### src/rtl/chime_sequencer_if.sv
// ----------------------------------------------------------------------------
// chime_sequencer_if
// Bundles the timekeeping-side inputs and buzzer-side outputs of the chime
// sequencer.
//   en, mode        global enable / hour-chime style (0 single, 1 strike)
//   value           current hour, BCD {tens, ones} or binary
//   alarm_eq        per-channel "alarm time equals now" level flags
//   alarm_mask      per-channel alarm enables
//   chime, busy     registered beep output and sequence-active flag
//   alarm_hit       channels behind the current or last alarm sequence
// master = the clock core driving the inputs, slave = the sequencer.
// ----------------------------------------------------------------------------
interface chime_sequencer_if #(
  parameter int VAL_W = 8,
  parameter int N_ALM = 2
);
  logic             en;
  logic             mode;
  logic [VAL_W-1:0] value;
  logic [N_ALM-1:0] alarm_eq;
  logic [N_ALM-1:0] alarm_mask;
  logic             chime;
  logic             busy;
  logic [N_ALM-1:0] alarm_hit;

  modport master (
    output en, mode, value, alarm_eq, alarm_mask,
    input  chime, busy, alarm_hit
  );

  modport slave (
    input  en, mode, value, alarm_eq, alarm_mask,
    output chime, busy, alarm_hit
  );
endinterface

### src/rtl/chime_sequencer.sv
// ----------------------------------------------------------------------------
// chime_sequencer
// Hourly-chime and alarm annunciator. Watches the hour value and alarm
// equality flags; on an hour change or a new alarm match it plays a beep
// sequence on chime (PULSE_LEN high, GAP_LEN low per beep).
// Ports:
//   clk   1 Hz clock, rising edge
//   rst   asynchronous active-high reset
//   bus   chime_sequencer_if.slave (en, mode, value, alarm_eq, alarm_mask in;
//         chime, busy, alarm_hit out, all registered)
// ----------------------------------------------------------------------------
module chime_sequencer #(
  parameter int VAL_W       = 8,
  parameter int BCD         = 1,
  parameter int N_ALM       = 2,
  parameter int PULSE_LEN   = 4,
  parameter int GAP_LEN     = 1,
  parameter int ALARM_BEEPS = 3
) (
  input  logic             clk,
  input  logic             rst,
  chime_sequencer_if.slave bus
);

  typedef enum logic [1:0] {
    S_IDLE = 2'd0,
    S_ON   = 2'd1,
    S_GAP  = 2'd2
  } state_e;

  localparam logic [3:0] PULSE_C = 4'(PULSE_LEN);
  localparam logic [3:0] GAP_C   = 4'(GAP_LEN);
  localparam logic [3:0] ALARM_C = 4'(ALARM_BEEPS);

  // Strike count for an hour value: 12-hour convention, malformed input -> 12.
  function automatic logic [3:0] hour12(input logic [VAL_W-1:0] v);
    logic [7:0] v8;
    logic [6:0] h;
    logic       bad;
    logic [3:0] res;
    v8  = 8'(v);
    h   = 7'd0;
    bad = 1'b0;
    if (BCD != 0) begin
      if ((v8[7:4] > 4'd9) || (v8[3:0] > 4'd9)) begin
        bad = 1'b1;
      end else begin
        h = ({3'd0, v8[7:4]} * 7'd10) + {3'd0, v8[3:0]};
      end
    end else begin
      if (v > VAL_W'(23)) begin
        bad = 1'b1;
      end else begin
        h = 7'(v);
      end
    end
    if (bad || (h > 7'd23) || (h == 7'd0)) begin
      res = 4'd12;
    end else if (h > 7'd12) begin
      res = 4'(h - 7'd12);
    end else begin
      res = 4'(h);
    end
    return res;
  endfunction

  state_e           state_q, state_d;
  logic             primed_q, primed_d;
  logic             pend_q, pend_d;
  logic [N_ALM-1:0] pend_hit_q, pend_hit_d;
  logic [VAL_W-1:0] prev_value_q, prev_value_d;
  logic [N_ALM-1:0] prev_alm_q, prev_alm_d;
  logic [3:0]       beat_q, beat_d;
  logic [3:0]       strike_q, strike_d;
  logic             chime_q, chime_d;
  logic             busy_q, busy_d;
  logic [N_ALM-1:0] alarm_hit_q, alarm_hit_d;

  logic [N_ALM-1:0] alm_cur_s;
  logic [N_ALM-1:0] alm_rise_s;
  logic             active_s;
  logic             alm_evt_s;
  logic             hour_evt_s;

  // Event detection: edges of masked alarm flags and hour changes.
  always_comb begin
    alm_cur_s  = bus.alarm_eq & bus.alarm_mask;
    alm_rise_s = alm_cur_s & ~prev_alm_q;
    active_s   = bus.en && primed_q;
    alm_evt_s  = active_s && (|alm_rise_s);
    hour_evt_s = active_s && (bus.value != prev_value_q);
  end

  // State register.
  always_ff @(posedge clk or posedge rst) begin
    if (rst) begin
      state_q      <= S_IDLE;
      primed_q     <= 1'b0;
      pend_q       <= 1'b0;
      pend_hit_q   <= '0;
      prev_value_q <= '0;
      prev_alm_q   <= '0;
      beat_q       <= 4'd0;
      strike_q     <= 4'd0;
      chime_q      <= 1'b0;
      busy_q       <= 1'b0;
      alarm_hit_q  <= '0;
    end else begin
      state_q      <= state_d;
      primed_q     <= primed_d;
      pend_q       <= pend_d;
      pend_hit_q   <= pend_hit_d;
      prev_value_q <= prev_value_d;
      prev_alm_q   <= prev_alm_d;
      beat_q       <= beat_d;
      strike_q     <= strike_d;
      chime_q      <= chime_d;
      busy_q       <= busy_d;
      alarm_hit_q  <= alarm_hit_d;
    end
  end

  // Next-state logic: sequencing, pending alarm merge, enable abort.
  always_comb begin
    state_d      = state_q;
    primed_d     = primed_q;
    pend_d       = pend_q;
    pend_hit_d   = pend_hit_q;
    beat_d       = beat_q;
    strike_d     = strike_q;
    alarm_hit_d  = alarm_hit_q;
    prev_value_d = bus.value;
    prev_alm_d   = alm_cur_s;

    if (!bus.en) begin
      // Abort; alarm_hit is intentionally kept for the display.
      state_d    = S_IDLE;
      pend_d     = 1'b0;
      pend_hit_d = '0;
      beat_d     = 4'd0;
      strike_d   = 4'd0;
    end else begin
      primed_d = 1'b1;
      case (state_q)
        S_IDLE: begin
          if (alm_evt_s) begin
            state_d     = S_ON;
            beat_d      = PULSE_C;
            strike_d    = ALARM_C;
            alarm_hit_d = alm_rise_s;
          end else if (hour_evt_s) begin
            state_d  = S_ON;
            beat_d   = PULSE_C;
            strike_d = bus.mode ? hour12(bus.value) : 4'd1;
          end else begin
            state_d = S_IDLE;
          end
        end
        S_ON: begin
          if (alm_evt_s) begin
            pend_d     = 1'b1;
            pend_hit_d = pend_hit_q | alm_rise_s;
          end else begin
            pend_d     = pend_q;
          end
          if (beat_q == 4'd1) begin
            if (strike_q != 4'd1) begin
              state_d = S_GAP;
              beat_d  = GAP_C;
            end else if (pend_q || alm_evt_s) begin
              // Chain straight into the pending alarm without a low cycle.
              state_d     = S_ON;
              beat_d      = PULSE_C;
              strike_d    = ALARM_C;
              alarm_hit_d = pend_hit_q | alm_rise_s;
              pend_d      = 1'b0;
              pend_hit_d  = '0;
            end else begin
              state_d = S_IDLE;
            end
          end else begin
            beat_d = beat_q - 4'd1;
          end
        end
        S_GAP: begin
          if (alm_evt_s) begin
            pend_d     = 1'b1;
            pend_hit_d = pend_hit_q | alm_rise_s;
          end else begin
            pend_d     = pend_q;
          end
          if (beat_q == 4'd1) begin
            state_d  = S_ON;
            beat_d   = PULSE_C;
            strike_d = strike_q - 4'd1;
          end else begin
            beat_d = beat_q - 4'd1;
          end
        end
        default: begin
          state_d = S_IDLE;
        end
      endcase
    end
  end

  // Output decode from the next state so chime/busy are registered.
  always_comb begin
    chime_d = (state_d == S_ON);
    busy_d  = (state_d != S_IDLE);
  end

  assign bus.chime     = chime_q;
  assign bus.busy      = busy_q;
  assign bus.alarm_hit = alarm_hit_q;

endmodule

### src/flat_wrapper.sv
// flat-port wrapper written by rule: the top's interface ports become plain ports
module chime_sequencer_flat 
#(
  parameter int VAL_W       = 8,
  parameter int BCD         = 1,
  parameter int N_ALM       = 2,
  parameter int PULSE_LEN   = 4,
  parameter int GAP_LEN     = 1,
  parameter int ALARM_BEEPS = 3
)
  (clk, rst, bus_en, bus_mode, bus_value, bus_alarm_eq, bus_alarm_mask, bus_chime, bus_busy, bus_alarm_hit);
  chime_sequencer_if #(.VAL_W(VAL_W), .N_ALM(N_ALM)) bus_i ();
  input  logic clk;
  input  logic rst;
  input wire logic [$bits(bus_i.en)-1:0] bus_en;
  input wire logic [$bits(bus_i.mode)-1:0] bus_mode;
  input wire logic [$bits(bus_i.value)-1:0] bus_value;
  input wire logic [$bits(bus_i.alarm_eq)-1:0] bus_alarm_eq;
  input wire logic [$bits(bus_i.alarm_mask)-1:0] bus_alarm_mask;
  output wire logic [$bits(bus_i.chime)-1:0] bus_chime;
  output wire logic [$bits(bus_i.busy)-1:0] bus_busy;
  output wire logic [$bits(bus_i.alarm_hit)-1:0] bus_alarm_hit;
  assign bus_i.en = bus_en;
  assign bus_i.mode = bus_mode;
  assign bus_i.value = bus_value;
  assign bus_i.alarm_eq = bus_alarm_eq;
  assign bus_i.alarm_mask = bus_alarm_mask;
  assign bus_chime = bus_i.chime;
  assign bus_busy = bus_i.busy;
  assign bus_alarm_hit = bus_i.alarm_hit;
  chime_sequencer #(.VAL_W(VAL_W), .BCD(BCD), .N_ALM(N_ALM), .PULSE_LEN(PULSE_LEN), .GAP_LEN(GAP_LEN), .ALARM_BEEPS(ALARM_BEEPS)) u_core (.clk(clk), .rst(rst), .bus(bus_i));
endmodule
### config.mk
export PLATFORM = ihp-sg13g2
export DESIGN_NAME = chime_sequencer_flat
export DESIGN_NICKNAME = d
export VERILOG_FILES = /design/src/rtl/chime_sequencer_if.sv /design/src/rtl/chime_sequencer.sv /design/src/flat_wrapper.sv
export SDC_FILE = /design/constraint.sdc
export NUM_CORES = 1
export LEC_CHECK = 0
export BUFFER_PORTS_ARGS = -buffer_cell sg13g2_buf_2
export CAP_MARGIN = 30
export CORE_UTILIZATION = 53
export CTS_CLUSTER_SIZE = 4
export DETAILED_ROUTE_END_ITERATION = 16
export PLACE_DENSITY = 0.82
export SYNTH_ARGS = -nofsm -noshare
export SYNTH_HDL_FRONTEND = slang
export SYNTH_SLANG_ARGS = --single-unit
### constraint.sdc
create_clock -name clk -period 1.15 [get_ports clk]
set_input_delay 0.115 -clock clk [delete_from_list [all_inputs] [get_ports clk]]
set_output_delay 0.115 -clock clk [all_outputs]
set_load 0.02 [all_outputs]
### ihp-sg13g2_excerpts/config.mk
# Some lines of ihp-sg13g2/config.mk
# The design's config.mk overrides what is set with ?=.
export DONT_USE_CELLS += \
sg13g2_lgcp_1 \
sg13g2_sighold \
sg13g2_slgcp_1 \
sg13g2_dfrbp_2
export CORE_MARGIN ?= 17.5
export PLACE_DENSITY ?= 0.65
export MIN_ROUTING_LAYER    ?= Metal2
export MAX_ROUTING_LAYER    ?= Metal5
### ihp-sg13g2_excerpts/tech.lef
# Some lines of ihp-sg13g2/lef/sg13g2_tech.lef
LAYER Metal1
  TYPE ROUTING ;
  DIRECTION HORIZONTAL ;
  PITCH 0.42 ;
  WIDTH 0.16 ;
END Metal1
LAYER Metal2
  TYPE ROUTING ;
  DIRECTION VERTICAL ;
  PITCH 0.48 ;
  WIDTH 0.20 ;
END Metal2
LAYER Metal3
  TYPE ROUTING ;
  DIRECTION HORIZONTAL ;
  PITCH 0.42 ;
  WIDTH 0.20 ;
END Metal3
LAYER Metal4
  TYPE ROUTING ;
  DIRECTION VERTICAL ;
  PITCH 0.48 ;
  WIDTH 0.20 ;
END Metal4
LAYER Metal5
  TYPE ROUTING ;
  DIRECTION HORIZONTAL ;
  PITCH 0.42 ;
  WIDTH 0.20 ;
END Metal5
# Some lines of ihp-sg13g2/lef/sg13g2_stdcell.lef
SITE CoreSite
  CLASS CORE ;
  SIZE 0.48 BY 3.78 ;
END CoreSite
### ihp-sg13g2_excerpts/setRC.tcl
# Some lines of ihp-sg13g2/setRC.tcl
# kohm/um and pF/um, for estimates until the routed wires are extracted.
set_layer_rc -layer Metal2 -resistance 2.53519E-03 -capacitance 1.69121E-04
set_layer_rc -layer Metal3 -resistance 1.54329E-03 -capacitance 1.82832E-04
set_layer_rc -layer Metal4 -resistance 6.31424E-04 -capacitance 1.66454E-04
set_layer_rc -layer Metal5 -resistance 6.84051E-04 -capacitance 8.57431E-05
set_wire_rc -signal -resistance 2.07259E-03 -capacitance 1.73072E-04
set_wire_rc -clock -resistance 2.48603E-03 -capacitance 1.44812E-04
### ihp-sg13g2_excerpts/cells.lib
/* Excerpt of the cell library that the flow read, with its values unchanged. It holds, for a
   selection of cell families, the type with the most total area after synthesis of the first run.
   Some cells of the worst setup path after synthesis of the first run are included. Delay tables
   are given for some arcs of that path, cut to the rows and columns near its slews and loads. Other
   cells, attributes and tables are omitted. */
/* ihp-sg13g2/lib/sg13g2_stdcell_typ_1p20V_25C.lib */
library (sg13g2_stdcell_typ_1p20V_25C) {
  delay_model : table_lookup;
  capacitive_load_unit (1,pf);
  leakage_power_unit : "1pW";
  time_unit : "1ns";
  voltage_unit : "1V";
  input_threshold_pct_fall : 50;
  input_threshold_pct_rise : 50;
  nom_temperature : 25;
  nom_voltage : 1.2;
  output_threshold_pct_fall : 50;
  output_threshold_pct_rise : 50;
  slew_lower_threshold_pct_fall : 20;
  slew_lower_threshold_pct_rise : 20;
  slew_upper_threshold_pct_fall : 80;
  slew_upper_threshold_pct_rise : 80;
  operating_conditions (sg13g2_stdcell_typ_1p20V_25C) {
    process : 1;
    temperature : 25;
    voltage : 1.2;
  }
  lu_table_template (TIMING_DELAY_7x7ds1) {
    variable_1 : input_net_transition;
    variable_2 : total_output_net_capacitance;
  }
  cell (sg13g2_a21oi_1) {
    area : 9.072;
    cell_leakage_power : 114.477;
    pin (Y) {
      direction : "output";
      function : "!((A1*A2)+B1)";
      max_capacitance : 0.3;
      timing () {
        related_pin : "A2";
        timing_sense : negative_unate;
        timing_type : combinational;
        cell_fall (TIMING_DELAY_7x7ds1) {
          index_1 ("0.0186, 0.0966");
          index_2 ("0.001, 0.0234");
          values ( \
            "0.0437264, 0.138243", \
            "0.0725252, 0.175583" \
          );
        }
      }
    }
    pin (A1) {
      direction : "input";
      capacitance : 0.00301392;
    }
    pin (A2) {
      direction : "input";
      capacitance : 0.00304949;
    }
    pin (B1) {
      direction : "input";
      capacitance : 0.00287829;
    }
  }
  cell (sg13g2_dfrbpq_1) {
    area : 48.9888;
    cell_leakage_power : 510.516;
    pin (Q) {
      direction : "output";
      function : "IQ";
      max_capacitance : 0.3;
      timing () {
        related_pin : "CLK";
        timing_sense : non_unate;
        timing_type : rising_edge;
        cell_fall (TIMING_DELAY_7x7ds1) {
          index_1 ("0.0186, 0.0966");
          index_2 ("0.001, 0.0234, 0.039");
          values ( \
            "0.154285, 0.209118, 0.243731", \
            "0.191894, 0.246853, 0.281603" \
          );
        }
      }
    }
    pin (CLK) {
      direction : "input";
      capacitance : 0.00276968;
    }
    pin (D) {
      direction : "input";
      capacitance : 0.00141962;
    }
    pin (RESET_B) {
      direction : "input";
      capacitance : 0.00508666;
    }
    ff (IQ,IQN) {
      clear : "RESET_B'";
      clocked_on : "CLK";
      next_state : "D";
    }
  }
  cell (sg13g2_nand2_1) {
    area : 7.2576;
    cell_leakage_power : 81.2456;
    pin (Y) {
      direction : "output";
      function : "!(A*B)";
      max_capacitance : 0.3;
    }
    pin (A) {
      direction : "input";
      capacitance : 0.00288593;
    }
    pin (B) {
      direction : "input";
      capacitance : 0.00297812;
    }
  }
  cell (sg13g2_nand4_1) {
    area : 10.8864;
    pin (Y) {
      direction : "output";
      function : "!(A*B*C*D)";
      max_capacitance : 0.3;
      timing () {
        related_pin : "B";
        timing_sense : negative_unate;
        timing_type : combinational;
        cell_fall (TIMING_DELAY_7x7ds1) {
          index_1 ("0.0966, 0.174, 0.3294");
          index_2 ("0.001, 0.0234");
          values ( \
            "0.0971045, 0.281225", \
            "0.115536, 0.311595", \
            "0.142168, 0.366828" \
          );
        }
      }
    }
    pin (A) {
      direction : "input";
      capacitance : 0.00287103;
    }
    pin (B) {
      direction : "input";
      capacitance : 0.00301034;
    }
    pin (C) {
      direction : "input";
      capacitance : 0.00302907;
    }
    pin (D) {
      direction : "input";
      capacitance : 0.00299934;
    }
  }
  cell (sg13g2_nor3_2) {
    area : 16.3296;
    pin (Y) {
      direction : "output";
      function : "!(A+B+C)";
      max_capacitance : 0.6;
      timing () {
        related_pin : "A";
        timing_sense : negative_unate;
        timing_type : combinational;
        cell_rise (TIMING_DELAY_7x7ds1) {
          index_1 ("0.0186, 0.0966, 0.174");
          index_2 ("0.001, 0.0468, 0.078");
          values ( \
            "0.0698204, 0.274513, 0.411829", \
            "0.0948904, 0.301871, 0.439684", \
            "0.109775, 0.323608, 0.461461" \
          );
        }
      }
    }
    pin (A) {
      direction : "input";
      capacitance : 0.00575969;
    }
    pin (B) {
      direction : "input";
      capacitance : 0.0057518;
    }
    pin (C) {
      direction : "input";
      capacitance : 0.00557185;
    }
  }
  cell (sg13g2_o21ai_1) {
    area : 9.072;
    cell_leakage_power : 126.64;
    pin (Y) {
      direction : "output";
      function : "!((A1+A2)*B1)";
      max_capacitance : 0.3;
      timing () {
        related_pin : "A2";
        timing_sense : negative_unate;
        timing_type : combinational;
        cell_rise (TIMING_DELAY_7x7ds1) {
          index_1 ("0.0186, 0.0966");
          index_2 ("0.001, 0.0234");
          values ( \
            "0.0584838, 0.216364", \
            "0.0878974, 0.251992" \
          );
        }
      }
    }
    pin (A1) {
      direction : "input";
      capacitance : 0.00337155;
    }
    pin (A2) {
      direction : "input";
      capacitance : 0.0033406;
    }
    pin (B1) {
      direction : "input";
      capacitance : 0.00320963;
    }
  }
  cell (sg13g2_or2_1) {
    area : 9.072;
    pin (X) {
      direction : "output";
      function : "(A+B)";
      max_capacitance : 0.3;
      timing () {
        related_pin : "B";
        timing_sense : positive_unate;
        timing_type : combinational;
        cell_fall (TIMING_DELAY_7x7ds1) {
          index_1 ("0.0966, 0.174");
          index_2 ("0.001, 0.0234");
          values ( \
            "0.117977, 0.183621", \
            "0.140645, 0.207804" \
          );
        }
      }
    }
    pin (A) {
      direction : "input";
      capacitance : 0.00246875;
    }
    pin (B) {
      direction : "input";
      capacitance : 0.00229712;
    }
  }
}
-- After elaboration in Yosys (flattened, before gate mapping)
Index checks and enable logic that the tools add are counted.
- $mul: 1
- order comparisons: 4
- reductions and logical operators: 15
- add/sub/neg operators: 4
- eq/ne operators: 18
- bitwise operators: 4
- multiplexer cells: 54
- operators by type and width (kind ; count):
    $mux W4 ; 17
    $mux W7 ; 5
    $mux W2 ; 14
    $pmux W4 S3 ; 2
    $mux W1 ; 12
    $reduce_and A6 Y1 ; 2
    $ne A3 B2 Y1 const B ; 3
    $gt A4 B4 Y1 const B ; 2
    $ne A4 B1 Y1 const B ; 2
    $ne A8 B8 Y1 ; 1
    $pmux W2 S2 ; 2
    $sub A4 B1 Y4 const B ; 2
    $add A7 B4 Y7 ; 1
    $gt A7 B4 Y1 const B ; 1
    $gt A7 B5 Y1 const B ; 1
    $logic_not A7 Y1 ; 1
    $mul A4 B3 Y6 const B ; 1
    $ne A2 B1 Y1 const B ; 3
    $pmux W2 S3 ; 1
    $ne A5 B5 Y1 const B ; 1
    $and A2 B2 Y2 ; 2
    $eq A2 B1 Y1 const B ; 2
    $eq A4 B1 Y1 const B ; 1
    $logic_or A1 B1 Y1 ; 4
    14 further kinds ; 17
- logic and storage cells: 111
- input port bits: 16
- flip-flop bits (word level): 28
- output and inout bits: 4

-- Logic depth before layout (Yosys ltp)
Gate-level depths: netlist of the first run.
- word-level depth: 16
- gate-level depth with buffers: 8
- depth with buffers taken out: 7

-- Least setup slack after synthesis of the first run
Ideal clock, no wire load.
- kind: register -> register
- start point: reg u_core.beat_q[1]
- end point: reg u_core.strike_q[0]
- stages on the path, launching flop included: 8
- setup slack: -0.038 ns
- path buffers: 0
- setup time: 0.127 ns
- clock period less this slack: 1.188 ns
- required time: 1.023 ns
- data arrival time: 1.062 ns
- cell sequence: dfrbpq_1 nor3_2 nand4_1 or2_1 o21ai_1 a21oi_1 a21o_1 o21ai_1
- longest elaborated chain between the ends: 3
- elaborated cells between the ends (all ways): 4
- classes of those cells: 3 x eq/ne; 1 x reduce/logical
- ends and longest elaborated chain (item ; RTL line ; text):
    start: declaration ; chime_sequencer.sv:73 ; logic [3:0] beat_q, beat_d;
    start signal: assignment ; chime_sequencer.sv:115 ; beat_q <= beat_d;
    $eq A4 B1 Y1 * ; chime_sequencer.sv:166, chime_sequencer.sv:192 ;
    $ne A3 B2 Y1 (no line) ; - ;
    $reduce_and A6 Y1 (no line) * ; - ;
    end signal: assignment ; chime_sequencer.sv:116 ; strike_q <= strike_d;
    end: declaration ; chime_sequencer.sv:74 ; logic [3:0] strike_q, strike_d;
Mark *: on every way between the ends. The rest lies on a longest branch, timed or not.
A chain may end at the register's enable or synchronous reset.

-- Worst setup path after layout of the first run
- start point: reg u_core.beat_q[3]
- end point: reg u_core.strike_q[2]
The elaborated chain is that of the path after synthesis.

-- Cells and area after synthesis of the first run, for the excerpt's cell types
- cells by type (cell ; count ; area of all instances (µm²)):
    dfrbpq_1 ; 27 ; 1322.7
    a21oi_1 ; 21 ; 190.5
    o21ai_1 ; 20 ; 181.4
    nand2_1 ; 24 ; 174.2
    or2_1 ; 7 ; 63.5
    nand4_1 ; 2 ; 21.8
    nor3_2 ; 1 ; 16.3
    types not in the excerpt (23) ; 133 ; 1391.3
    all cells ; 235 ; 3361.8

-- Slew, load and delay along the worst setup path after synthesis of the first run
Ideal clock, no wire load.
- kind: register -> register
- clock arrival at the launching flip-flop: 0.0000 ns
- arcs (cell ; timing arc ; transitions ; slew at the input (ns) ; load capacitance (pF) ; cell delay (ns)):
    dfrbpq_1 ; CLK to Q ; rise to fall ; 0.0000 ; 0.0185 ; 0.1881
    nor3_2 ; A to Y ; fall to rise ; 0.0646 ; 0.0117 ; 0.1328
    nand4_1 ; B to Y ; rise to fall ; 0.1119 ; 0.0106 ; 0.1808
    or2_1 ; B to X ; fall to fall ; 0.1576 ; 0.0032 ; 0.1423
    o21ai_1 ; A2 to Y ; fall to rise ; 0.0322 ; 0.0057 ; 0.0969
    a21oi_1 ; A2 to Y ; rise to fall ; 0.0952 ; 0.0115 ; 0.1203
    a21o_1 ; B1 to X ; fall to fall ; 0.0909 ; 0.0033 ; 0.1268
    o21ai_1 ; A1 to Y ; fall to rise ; 0.0293 ; 0.0014 ; 0.0736
- data arrival time: 1.0617 ns
- required time: 1.0234 ns
- setup slack: -0.0383 ns

==> results.sh, run 1 <==
export IMPL_ys_warn_count=1
export IMPL_ant_nets=0
export IMPL_global_route_wire_length_before_repair_mm=10.6
export IMPL_synth_ff_type="sg13g2_dfrbpq_1"
export IMPL_dieArea_um2=13100
export IMPL_ys_ff_latch=27
export IMPL_routed_via_count=1972
export IMPL_floorplan_core_area_um2=5990
export IMPL_path_common_cell="sg13g2_o21ai_1"
export IMPL_run_status="complete, but fails checks"
export IMPL_post_drt_wl_per_cell_um=19.3
export IMPL_wl_metal2_mm=3.69
export IMPL_timing_final_setup_violations=9
export IMPL_globalRouteOverflowTotal=0
export IMPL_seqPwrFrac=0.601
export IMPL_synthesis_instances=235
export IMPL_boundaryPins=20
export IMPL_crit_path_cell_trace="nor3_2 -> nand4_1 -> or2_1 -> o21ai_1 -> and2_2 -> nand3_1 -> o21ai_1"
export IMPL_detailedRoute_firstPassIterationCount=4
export IMPL_stdcell_area_um2=4280
export IMPL_final_critical_path_share_of_the_clock_period=1.06
export IMPL_maxCapViolCount=0
export IMPL_yosys_area_share_simple=0.293
export IMPL_globalRouteTotalUtil=0.0708
export IMPL_cp_end_kind="flip-flop"
export IMPL_hpwl_mm=5.06
export IMPL_period_needed_ns=1.22
export IMPL_slew_headroom=0.906
export IMPL_worstSkewPairLatency_ns=0.20
export IMPL_clock_tree_root_cell="sg13g2_buf_4"
export IMPL_layout_drive_gt1_share=0.157
export IMPL_worst_hold_startpoint="bus_value[2]"
export IMPL_path_clk_slew_ns=0.05
export IMPL_worst_setup_path_startpoint="u_core.beat_q[3]"
export IMPL_p_leak_nw=133
export IMPL_finalNetCount=359
export IMPL_gpl_final_weighted_congestion=0.487
export IMPL_p_clk_frac=0.165
export IMPL_reg2reg_from="u_core.beat_q[3]"
export IMPL_timing_setup_critical_path_class="flip-flop to flip-flop"
export IMPL_worst_clock_skew_ns=0.00159
export IMPL_violations_in_the_final_reports="setup timing"
export IMPL_final_hold_violation_count=0
export IMPL_h_tree_depth=2
export IMPL_hold_buffers=0
export IMPL_number_of_antenna_violations_at_the_first_check_in_global_routing=0
export IMPL_port_buffer_count=19
export IMPL_worstSetupStartpointType="flip-flop"
export IMPL_final_hold_slack_ns=0.0438
export IMPL_cpPeakStageDelay_ns=0.19
export IMPL_p_sw_frac=0.229
export IMPL_die_h_um=115
export IMPL_wl_metal4_um=255
export IMPL_synth_area_mux_share=0.0216
export IMPL_final_util=0.715
export IMPL_synth_sequential_area_ratio=0.393
export IMPL_well_tap_count=0
export IMPL_wl_metal3_mm=2.71
export IMPL_power_per_cell_area_nw_per_um2=546
export IMPL_cts_tree="built"
export IMPL_yosys_area_share_xor_xnor=0.0475
export IMPL_peakVddDrop_mv=4.51
export IMPL_die_w_um=115
export IMPL_total_power_of_the_final_layout_mw=2.33
export IMPL_drv_slew=0
export IMPL_fanout_violations=0
export IMPL_number_of_global_route_vias_before_repair=1799
export IMPL_p_switching_mw=0.535
export IMPL_main_combinational_cell_family_by_area_after_synthesis="simple AND/OR/NAND/NOR gates"
export IMPL_antenna_diode_count=0
export IMPL_grt_max_degree=9
export IMPL_wirelength_mm=6.66
export IMPL_area_growth_synth_to_final_pct=27.3
export IMPL_synth_compound_area_share=0.181
export IMPL_dpl_cell_area_um2=4000
export IMPL_worst_ep_arrival_time_ns=1.29
export IMPL_initial_utilization=0.562
export IMPL_logic_pwr_share=0.234
export IMPL_cp_slowest_cell="sg13g2_dfrbpq_2"
export IMPL_cts_buffer_count=5
export IMPL_distinct_cell_type_count_of_the_synthesized_netlist=30
export IMPL_post_synth_cell_area_avg_um2=14.3
export IMPL_cp_buffers_inverters=0
export IMPL_num_rows=20
export IMPL_worstPathMaxFanout=3
export IMPL_worstHoldPathType="input pin to flip-flop"
export IMPL_p_int_mw=1.80
export IMPL_drc=0
export IMPL_first_iter_violations=114
export IMPL_worst_ep_required_time_ns=1.22
export IMPL_mappedNetlistNets=251
export IMPL_worstMarginPinSlew_ns=0.236
export IMPL_max_clock_path_buffers=2
export IMPL_tritoncts_num_sinks=27
export IMPL_cp_top_family="simple AND/OR/NAND/NOR gates"
export IMPL_setup_total_negative_slack_ns=-0.359
export IMPL_vias_per_cell=5.73
export IMPL_unrepaired_setup_endpoints_after_global_routing="yes"
export IMPL_syn_cell_area_um2=3360
export IMPL_timing_final_ws_setup_ns=-0.0665
export IMPL_fmax_ghz=0.822
area by class of cell:
class                      count  area (um^2)
multi-input combinational    185         1910
fill                         282         1710
sequential                    27         1330
timing repair buffer         111          873
clock buffer                   7         87.1
inverter                      13         72.6
clock inverter                 1         5.44
layer usage:
metal / share of wire / vias up / track usage
Metal5: 0 / - / 0
Metal4: 0.038 / 0 / 0
Metal3: 0.41 / 46 / 0.0999
Metal2: 0.55 / 866 / 0.195
Metal1: - / 1060 / -
cells in the mapped netlist, types with 7 or more instances:
cell             number  area share
sg13g2_o21ai_1       20       0.054
sg13g2_nor3_1        12       0.032
sg13g2_dfrbpq_1      27        0.39
sg13g2_a22oi_1        8       0.026
sg13g2_nand2_1       24       0.052
sg13g2_and2_1        13       0.035
sg13g2_a21oi_1       21       0.057
sg13g2_or2_1          7       0.019
sg13g2_inv_1         12       0.019
sg13g2_nor2_1        17       0.037
sg13g2_nand3_1        8       0.022
sg13g2_xor2_1        10       0.043
path summary, 6_finish.rpt:
kind                                           end  slack [ns]  depth (start not counted)
max                             u_core.strike_q[2]       -0.07                          7
min                         u_core.prev_value_q[2]        0.04                          1
max reg2reg                     u_core.strike_q[2]       -0.07                          7
min reg2reg                u_core.bus.alarm_hit[1]        0.31                          2
max in group asynchronous       u_core.strike_q[2]        0.59                          3
min in group asynchronous            u_core.pend_q        0.26                          2
power by group through the flow:
stage	clock network, mW	logic (mW)	registers (mW)
3_5_place_dp	0	0.505	1.41
2_1_floorplan	0	0.298	1.44
4_1_cts	0.394	0.515	1.40
6_report	0.384	0.548	1.40
5_1_grt	0.428	0.604	1.41
3_3_place_gp	0	0.491	1.41
layout by cell type, fill, tap and decap left out, drive strengths merged, types with 4 or more instances in the layout:
cell	instances
buf	118
dfrbpq	27
nand2	24
a21oi	21
o21ai	20
nor2	17
inv	14
and2	13
nor3	13
xor2	10
a22oi	8
nand3	8
or2	7
nor2b	7
nand3b	6
nand2b	6
a21o	6
a221oi	5
mux2	4
through the flow:
step / instances / worst slack (ns)
floorplan: 235 / -0.0341
global placement: 322 / -0.0941
detailed placement: 322 / -0.146
CTS: 332 / -0.0701
global route: 344 / -0.165
finish: 344 / -0.0665
cells by family (layout without fill, tap and decap cells):
family,count (synthesis),in the layout
buf+inv,23,132
mux,4,4
simple gates,110,110
flops,27,27
xor+xnor,11,11
compound gates,60,60
timing repair:
item / CTS / global route
setup buffers: 3 / 15
setup endpoints to repair: 11 / 13
pin swaps: 4 / 11
gates resized for setup: 4 / 13
registers in the layout, indices dropped and copies added (netlist names):
signal                cells
u_core.strike_q           4
u_core.bus.busy           1
u_core.pend_q             1
u_core.pend_hit_q         2
u_core.state_q            2
u_core.prev_value_q       8
u_core.bus.alarm_hit      2
u_core.primed_q           1
u_core.beat_q             4
u_core.prev_alm_q         2
(Power assumes the default switching activity.)
==> run 2: changes to the inputs <==
==> constraint.sdc (replaced) <==
create_clock -name clk -period 1.15 [get_ports clk]
set_input_delay 0.23 -clock clk [delete_from_list [all_inputs] [get_ports clk]]
set_output_delay 0.23 -clock clk [all_outputs]
set_load 0.02 [all_outputs]
==> run 2 against run 1 <==
Net effect:
- via count up 4.7%
- sequential power about the same
- non-clock buffer count up 9
- critical endpoint is now u_core.strike_q[3]
- the flow still finishes with violations (setup timing)
- global-route usage up 0.96 points
- cell count up 2.6%
- worst hold slack better by 0.12 ns
- largest power group unchanged
==> results.sh, run 2 (synthesized netlist as in run 1, its figures left out) <==
export IMPL_max_reg_flops=8
export IMPL_number_of_antenna_violations_at_the_first_check_in_global_routing=0
export IMPL_global_route_wire_length_before_repair_mm=11.8
export IMPL_cp_top_family="simple AND/OR/NAND/NOR gates"
export IMPL_worst_ep_arrival_time_ns=1.34
export IMPL_worstMarginPinSlew_ns=0.221
export IMPL_finalNetCount=368
export IMPL_die_h_um=115
export IMPL_power_per_cell_area_nw_per_um2=536
export IMPL_p_leak_nw=122
export IMPL_die_w_um=115
export IMPL_ant_nets=0
export IMPL_max_clock_path_buffers=2
export IMPL_final_common_cell="sg13g2_buf_1"
export IMPL_area_growth_synth_to_final_pct=31.2
export IMPL_gpl_final_weighted_congestion=0.467
export IMPL_violations_in_the_final_reports="setup timing"
export IMPL_final_util=0.737
export IMPL_largest_registers="u_core.prev_value_q x8, u_core.beat_q x4, u_core.strike_q x4"
export IMPL_globalRouteOverflowTotal=0
export IMPL_period_needed_ns=1.27
export IMPL_worstPathMaxFanout=3
export IMPL_timing_final_setup_violations=10
export IMPL_number_of_global_route_vias_before_repair=1988
export IMPL_wirelength_mm=7.24
export IMPL_worstHoldPathType="input pin to flip-flop"
export IMPL_drc=0
export IMPL_well_tap_count=0
export IMPL_worst_ep_required_time_ns=1.22
export IMPL_detailedRoute_firstPassIterationCount=4
export IMPL_layout_cells_most_common_list="sg13g2_buf_1, sg13g2_buf_2, sg13g2_dfrbpq_1"
export IMPL_layout_drive_gt1_share=0.167
export IMPL_port_buffer_count=19
export IMPL_run_status="complete, but fails checks"
export IMPL_dieArea_um2=13100
export IMPL_cts_tree="built"
export IMPL_unrepaired_setup_endpoints_after_global_routing="yes"
export IMPL_slew_headroom=0.912
export IMPL_num_rows=20
export IMPL_routed_via_count=2064
export IMPL_boundaryPins=20
export IMPL_worstSkewPairLatency_ns=0.20
export IMPL_drv_slew=0
export IMPL_clock_tree_root_cell="sg13g2_buf_4"
export IMPL_hold_buffers=0
export IMPL_vias_per_cell=5.85
export IMPL_worstSetupStartpointType="flip-flop"
export IMPL_final_hold_violation_count=0
export IMPL_tritoncts_num_sinks=27
export IMPL_regMostFlops="u_core.prev_value_q"
export IMPL_h_tree_depth=2
export IMPL_timing_final_ws_setup_ns=-0.124
export IMPL_cts_buffer_count=5
export IMPL_peakVddDrop_mv=3.62
export IMPL_crit_path_cell_trace="nor3_2 -> nand4_1 -> or2_1 -> o21ai_1 -> and2_2 -> nand3_1 -> o21ai_1"
export IMPL_dp_worst_setup_slack_ns=-0.299
export IMPL_globalRouteTotalUtil=0.0804
export IMPL_hpwl_mm=5.27
export IMPL_final_critical_path_share_of_the_clock_period=1.11
export IMPL_timing_setup_critical_path_class="flip-flop to flip-flop"
export IMPL_first_iter_violations=170
export IMPL_path_clk_slew_ns=0.05
export IMPL_setup_total_negative_slack_ns=-0.823
export IMPL_cp_buffers_inverters=0
export IMPL_initial_utilization=0.562
export IMPL_worst_clock_skew_ns=0.00797
export IMPL_filler_cell_count=303
export IMPL_grt_max_degree=9
export IMPL_fmax_ghz=0.785
export IMPL_fanout_violations=0
export IMPL_cp_slowest_cell="sg13g2_dfrbpq_2"
export IMPL_antenna_diode_count=0
export IMPL_cp_end_kind="flip-flop"
export IMPL_floorplan_core_area_um2=5990
export IMPL_post_drt_wl_per_cell_um=20.5
export IMPL_cpPeakStageDelay_ns=0.19
export IMPL_maxCapViolCount=0
export IMPL_path_common_cell="sg13g2_o21ai_1"
run 2: changes by cell type in the layout (fill, tap and decap cells not counted):
cell and change:
sg13g2_and2_1 -1, sg13g2_buf_8 +4, sg13g2_buf_1 +5, sg13g2_and2_2 +1
run 2: stage by stage:
step / cell area, um^2 / std cells / hold slack, ns / power [mW]
2_1_floorplan: 3480 / 235 / 0.262 / 1.75
3_3_place_gp: 4060 / 324 / 0.291 / 1.91
3_5_place_dp: 4060 / 324 / 0.293 / 1.93
4_1_cts: 4290 / 344 / 0.155 / 2.34
5_1_grt: 4410 / 353 / 0.143 / 2.49
6_report: 4410 / 353 / 0.162 / 2.36
run 2: final cells by class:
cell class	instances	area, um^2	area share
clock buffers	7	87.1	0.0197
clock inverters	1	5.44	0.00123
inverters	13	72.6	0.0165
multi-input cells	185	1910	0.434
flip-flops and latches	27	1330	0.301
repair buffers	120	1000	0.227
run 2: routing by layer:
metal   wire (um)  GRT usage  part of all wire  vias to the layer above
Metal1          -          -                 -                     1078
Metal2       4090      0.229              0.56                      908
Metal3       2740      0.105              0.38                       78
Metal4        416    0.00331             0.057                        0
Metal5          0          0                 0                        -
run 2: where the power goes:
part / switching (mW) / total, mW / internal [mW]
clock network: 0.200 / 0.383 / 0.183
registers: 0.0315 / 1.40 / 1.37
logic: 0.315 / 0.578 / 0.263
run 2: timing repair:
action                                  CTS  global route
pin swaps                                20             9
resized for setup                         8            12
endpoints found under the setup margin   12            15
setup buffers                            13            23
run 2: worst paths after layout:
path                                          from  cells past startpoint                       to  slack, ns
hold reg to reg            u_core.bus.alarm_hit[0]                      2  u_core.bus.alarm_hit[0]       0.31
hold / removal                        bus_value[2]                      1   u_core.prev_value_q[2]       0.16
max in group asynchronous                      rst                      3   u_core.prev_value_q[0]       0.56
min in group asynchronous                      rst                      2   u_core.prev_value_q[3]       0.37
setup reg to reg                  u_core.beat_q[1]                      7       u_core.strike_q[3]      -0.12
setup / recovery                  u_core.beat_q[1]                      7       u_core.strike_q[3]      -0.12
==> run 3: changes to the inputs <==
- SKIP_CTS_REPAIR_TIMING: not set -> 1
==> run 3 against run 2 <==
Net effect:
- the run still ends with setup timing unresolved
- power down 0.39%
- critical path depth unchanged
- sequential power barely moved
- register-to-register slack improved by 0.03 ns
- critical endpoint unchanged
==> results.sh, run 3 (synthesized netlist as in run 1, its figures left out) <==
export IMPL_boundaryPins=20
export IMPL_layout_cells_most_common_list="sg13g2_buf_1, sg13g2_buf_2, sg13g2_dfrbpq_1"
export IMPL_initial_utilization=0.562
export IMPL_cts_buffer_count=5
export IMPL_vias_per_cell=5.71
export IMPL_regMostFlops="u_core.prev_value_q"
export IMPL_logic_pwr_share=0.239
export IMPL_clock_tree_root_cell="sg13g2_buf_4"
export IMPL_floorplan_core_area_um2=5990
export IMPL_final_cells=347
export IMPL_rr_worst_depth=7
export IMPL_final_critical_path_share_of_the_clock_period=1.08
export IMPL_timing_final_setup_violations=11
export IMPL_largest_registers="u_core.prev_value_q x8, u_core.beat_q x4, u_core.strike_q x4"
export IMPL_period_needed_ns=1.25
export IMPL_worst_ep_arrival_time_ns=1.32
export IMPL_hpwl_mm=5.27
export IMPL_run_status="complete, but fails checks"
export IMPL_p_int_mw=1.81
export IMPL_first_iter_violations=121
export IMPL_number_of_global_route_vias_before_repair=1919
export IMPL_p_sw_frac=0.231
export IMPL_cts_tree="built"
export IMPL_h_tree_depth=2
export IMPL_p_leak_nw=123
export IMPL_seqPwrFrac=0.596
export IMPL_unrepaired_setup_endpoints_after_global_routing="yes"
export IMPL_worstMarginPinSlew_ns=0.218
export IMPL_worstSetupStartpointType="flip-flop"
export IMPL_max_clock_path_buffers=2
export IMPL_wirelength_mm=6.81
export IMPL_layout_drive_gt1_share=0.167
export IMPL_max_reg_flops=8
export IMPL_peakVddDrop_mv=3.62
export IMPL_maxCapViolCount=0
export IMPL_post_drt_wl_per_cell_um=19.6
export IMPL_setup_total_negative_slack_ns=-0.803
export IMPL_globalRouteOverflowTotal=0
export IMPL_well_tap_count=0
export IMPL_path_clk_slew_ns=0.05
export IMPL_p_clk_frac=0.165
export IMPL_worst_ep_required_time_ns=1.22
export IMPL_slew_headroom=0.913
export IMPL_number_of_antenna_violations_at_the_first_check_in_global_routing=0
export IMPL_die_h_um=115
export IMPL_drv_slew=0
export IMPL_die_w_um=115
export IMPL_fanout_violations=0
export IMPL_detailedRoute_firstPassIterationCount=4
export IMPL_placedCellCount=324
export IMPL_area_growth_synth_to_final_pct=29.5
export IMPL_worstPathMaxFanout=3
export IMPL_grt_max_degree=9
export IMPL_violations_in_the_final_reports="setup timing"
export IMPL_worst_clock_skew_ns=0.00767
export IMPL_globalRouteTotalUtil=0.0759
export IMPL_fmax_ghz=0.802
export IMPL_timing_final_ws_setup_ns=-0.0973
export IMPL_tritoncts_num_sinks=27
export IMPL_gpl_final_weighted_congestion=0.467
export IMPL_worstHoldPathType="input pin to flip-flop"
export IMPL_final_hold_violation_count=0
export IMPL_power_per_cell_area_nw_per_um2=541
export IMPL_ant_nets=0
export IMPL_antenna_diode_count=0
export IMPL_drc=0
export IMPL_dieArea_um2=13100
export IMPL_routed_via_count=1983
export IMPL_cp_end_kind="flip-flop"
export IMPL_timing_setup_critical_path_class="flip-flop to flip-flop"
export IMPL_final_common_cell="sg13g2_buf_1"
export IMPL_p_switching_mw=0.542
export IMPL_worstSkewPairLatency_ns=0.20
export IMPL_depth_of_the_worst_hold_timing_path=1
export IMPL_global_route_wire_length_before_repair_mm=11.1
export IMPL_finalNetCount=362
export IMPL_num_rows=20
export IMPL_port_buffer_count=19
run 3: area by class of cell:
class	count	area [um^2]
multi-input combinational	185	1920
fill	318	1630
sequential	27	1330
timing repair buffer	114	942
clock buffer	7	87.1
inverter	13	72.6
clock inverter	1	5.44
run 3: power groups by stage:
stage               registers (mW)  logic (mW)  clock network (mW)
floorplan                     1.44       0.314                   0
global placement              1.41       0.504                   0
detailed placement            1.41       0.522                   0
CTS                           1.40       0.525               0.395
global route                  1.41       0.625               0.443
finish                        1.40       0.563               0.388
run 3: metal layers:
layer / GRT usage / up-vias / wire, um
Metal3: 0.102 / 65 / 2590
Metal1: - / 1068 / -
Metal5: 0 / - / 0
Metal4: 0.00295 / 0 / 349
Metal2: 0.213 / 850 / 3870
run 3: worst paths after layout:
kind                                    startpoint                      end  slack (ns)
setup / recovery                  u_core.beat_q[1]       u_core.strike_q[3]        -0.1
max in group asynchronous                      rst   u_core.prev_value_q[0]        0.57
hold / removal                        bus_value[2]   u_core.prev_value_q[2]        0.16
min in group asynchronous                      rst   u_core.prev_value_q[3]        0.37
hold reg to reg            u_core.bus.alarm_hit[0]  u_core.bus.alarm_hit[0]        0.31
setup reg to reg                  u_core.beat_q[1]       u_core.strike_q[3]        -0.1
run 3: through the flow:
step | power (mW) | hold slack, ns | utilization | setup WS, ns | area, um^2
after floorplan | 1.75 | 0.262 | - | -0.0607 | 3480
after global placement | 1.91 | 0.291 | 0.678 | -0.216 | 4060
after detailed placement | 1.93 | 0.293 | 0.678 | -0.299 | 4060
after CTS | 2.32 | 0.155 | 0.694 | -0.118 | 4150
after global routing | 2.47 | 0.145 | 0.727 | -0.186 | 4350
final | 2.35 | 0.162 | 0.727 | -0.0973 | 4350
run 3: critical path: stages (launching register included):
cell	delay [ns]
sg13g2_dfrbpq_2	0.19
sg13g2_nor3_2	0.11
sg13g2_nand4_1	0.18
sg13g2_or2_1	0.15
sg13g2_o21ai_1	0.13
sg13g2_and2_2	0.15
sg13g2_nand3_1	0.11
sg13g2_o21ai_1	0.11
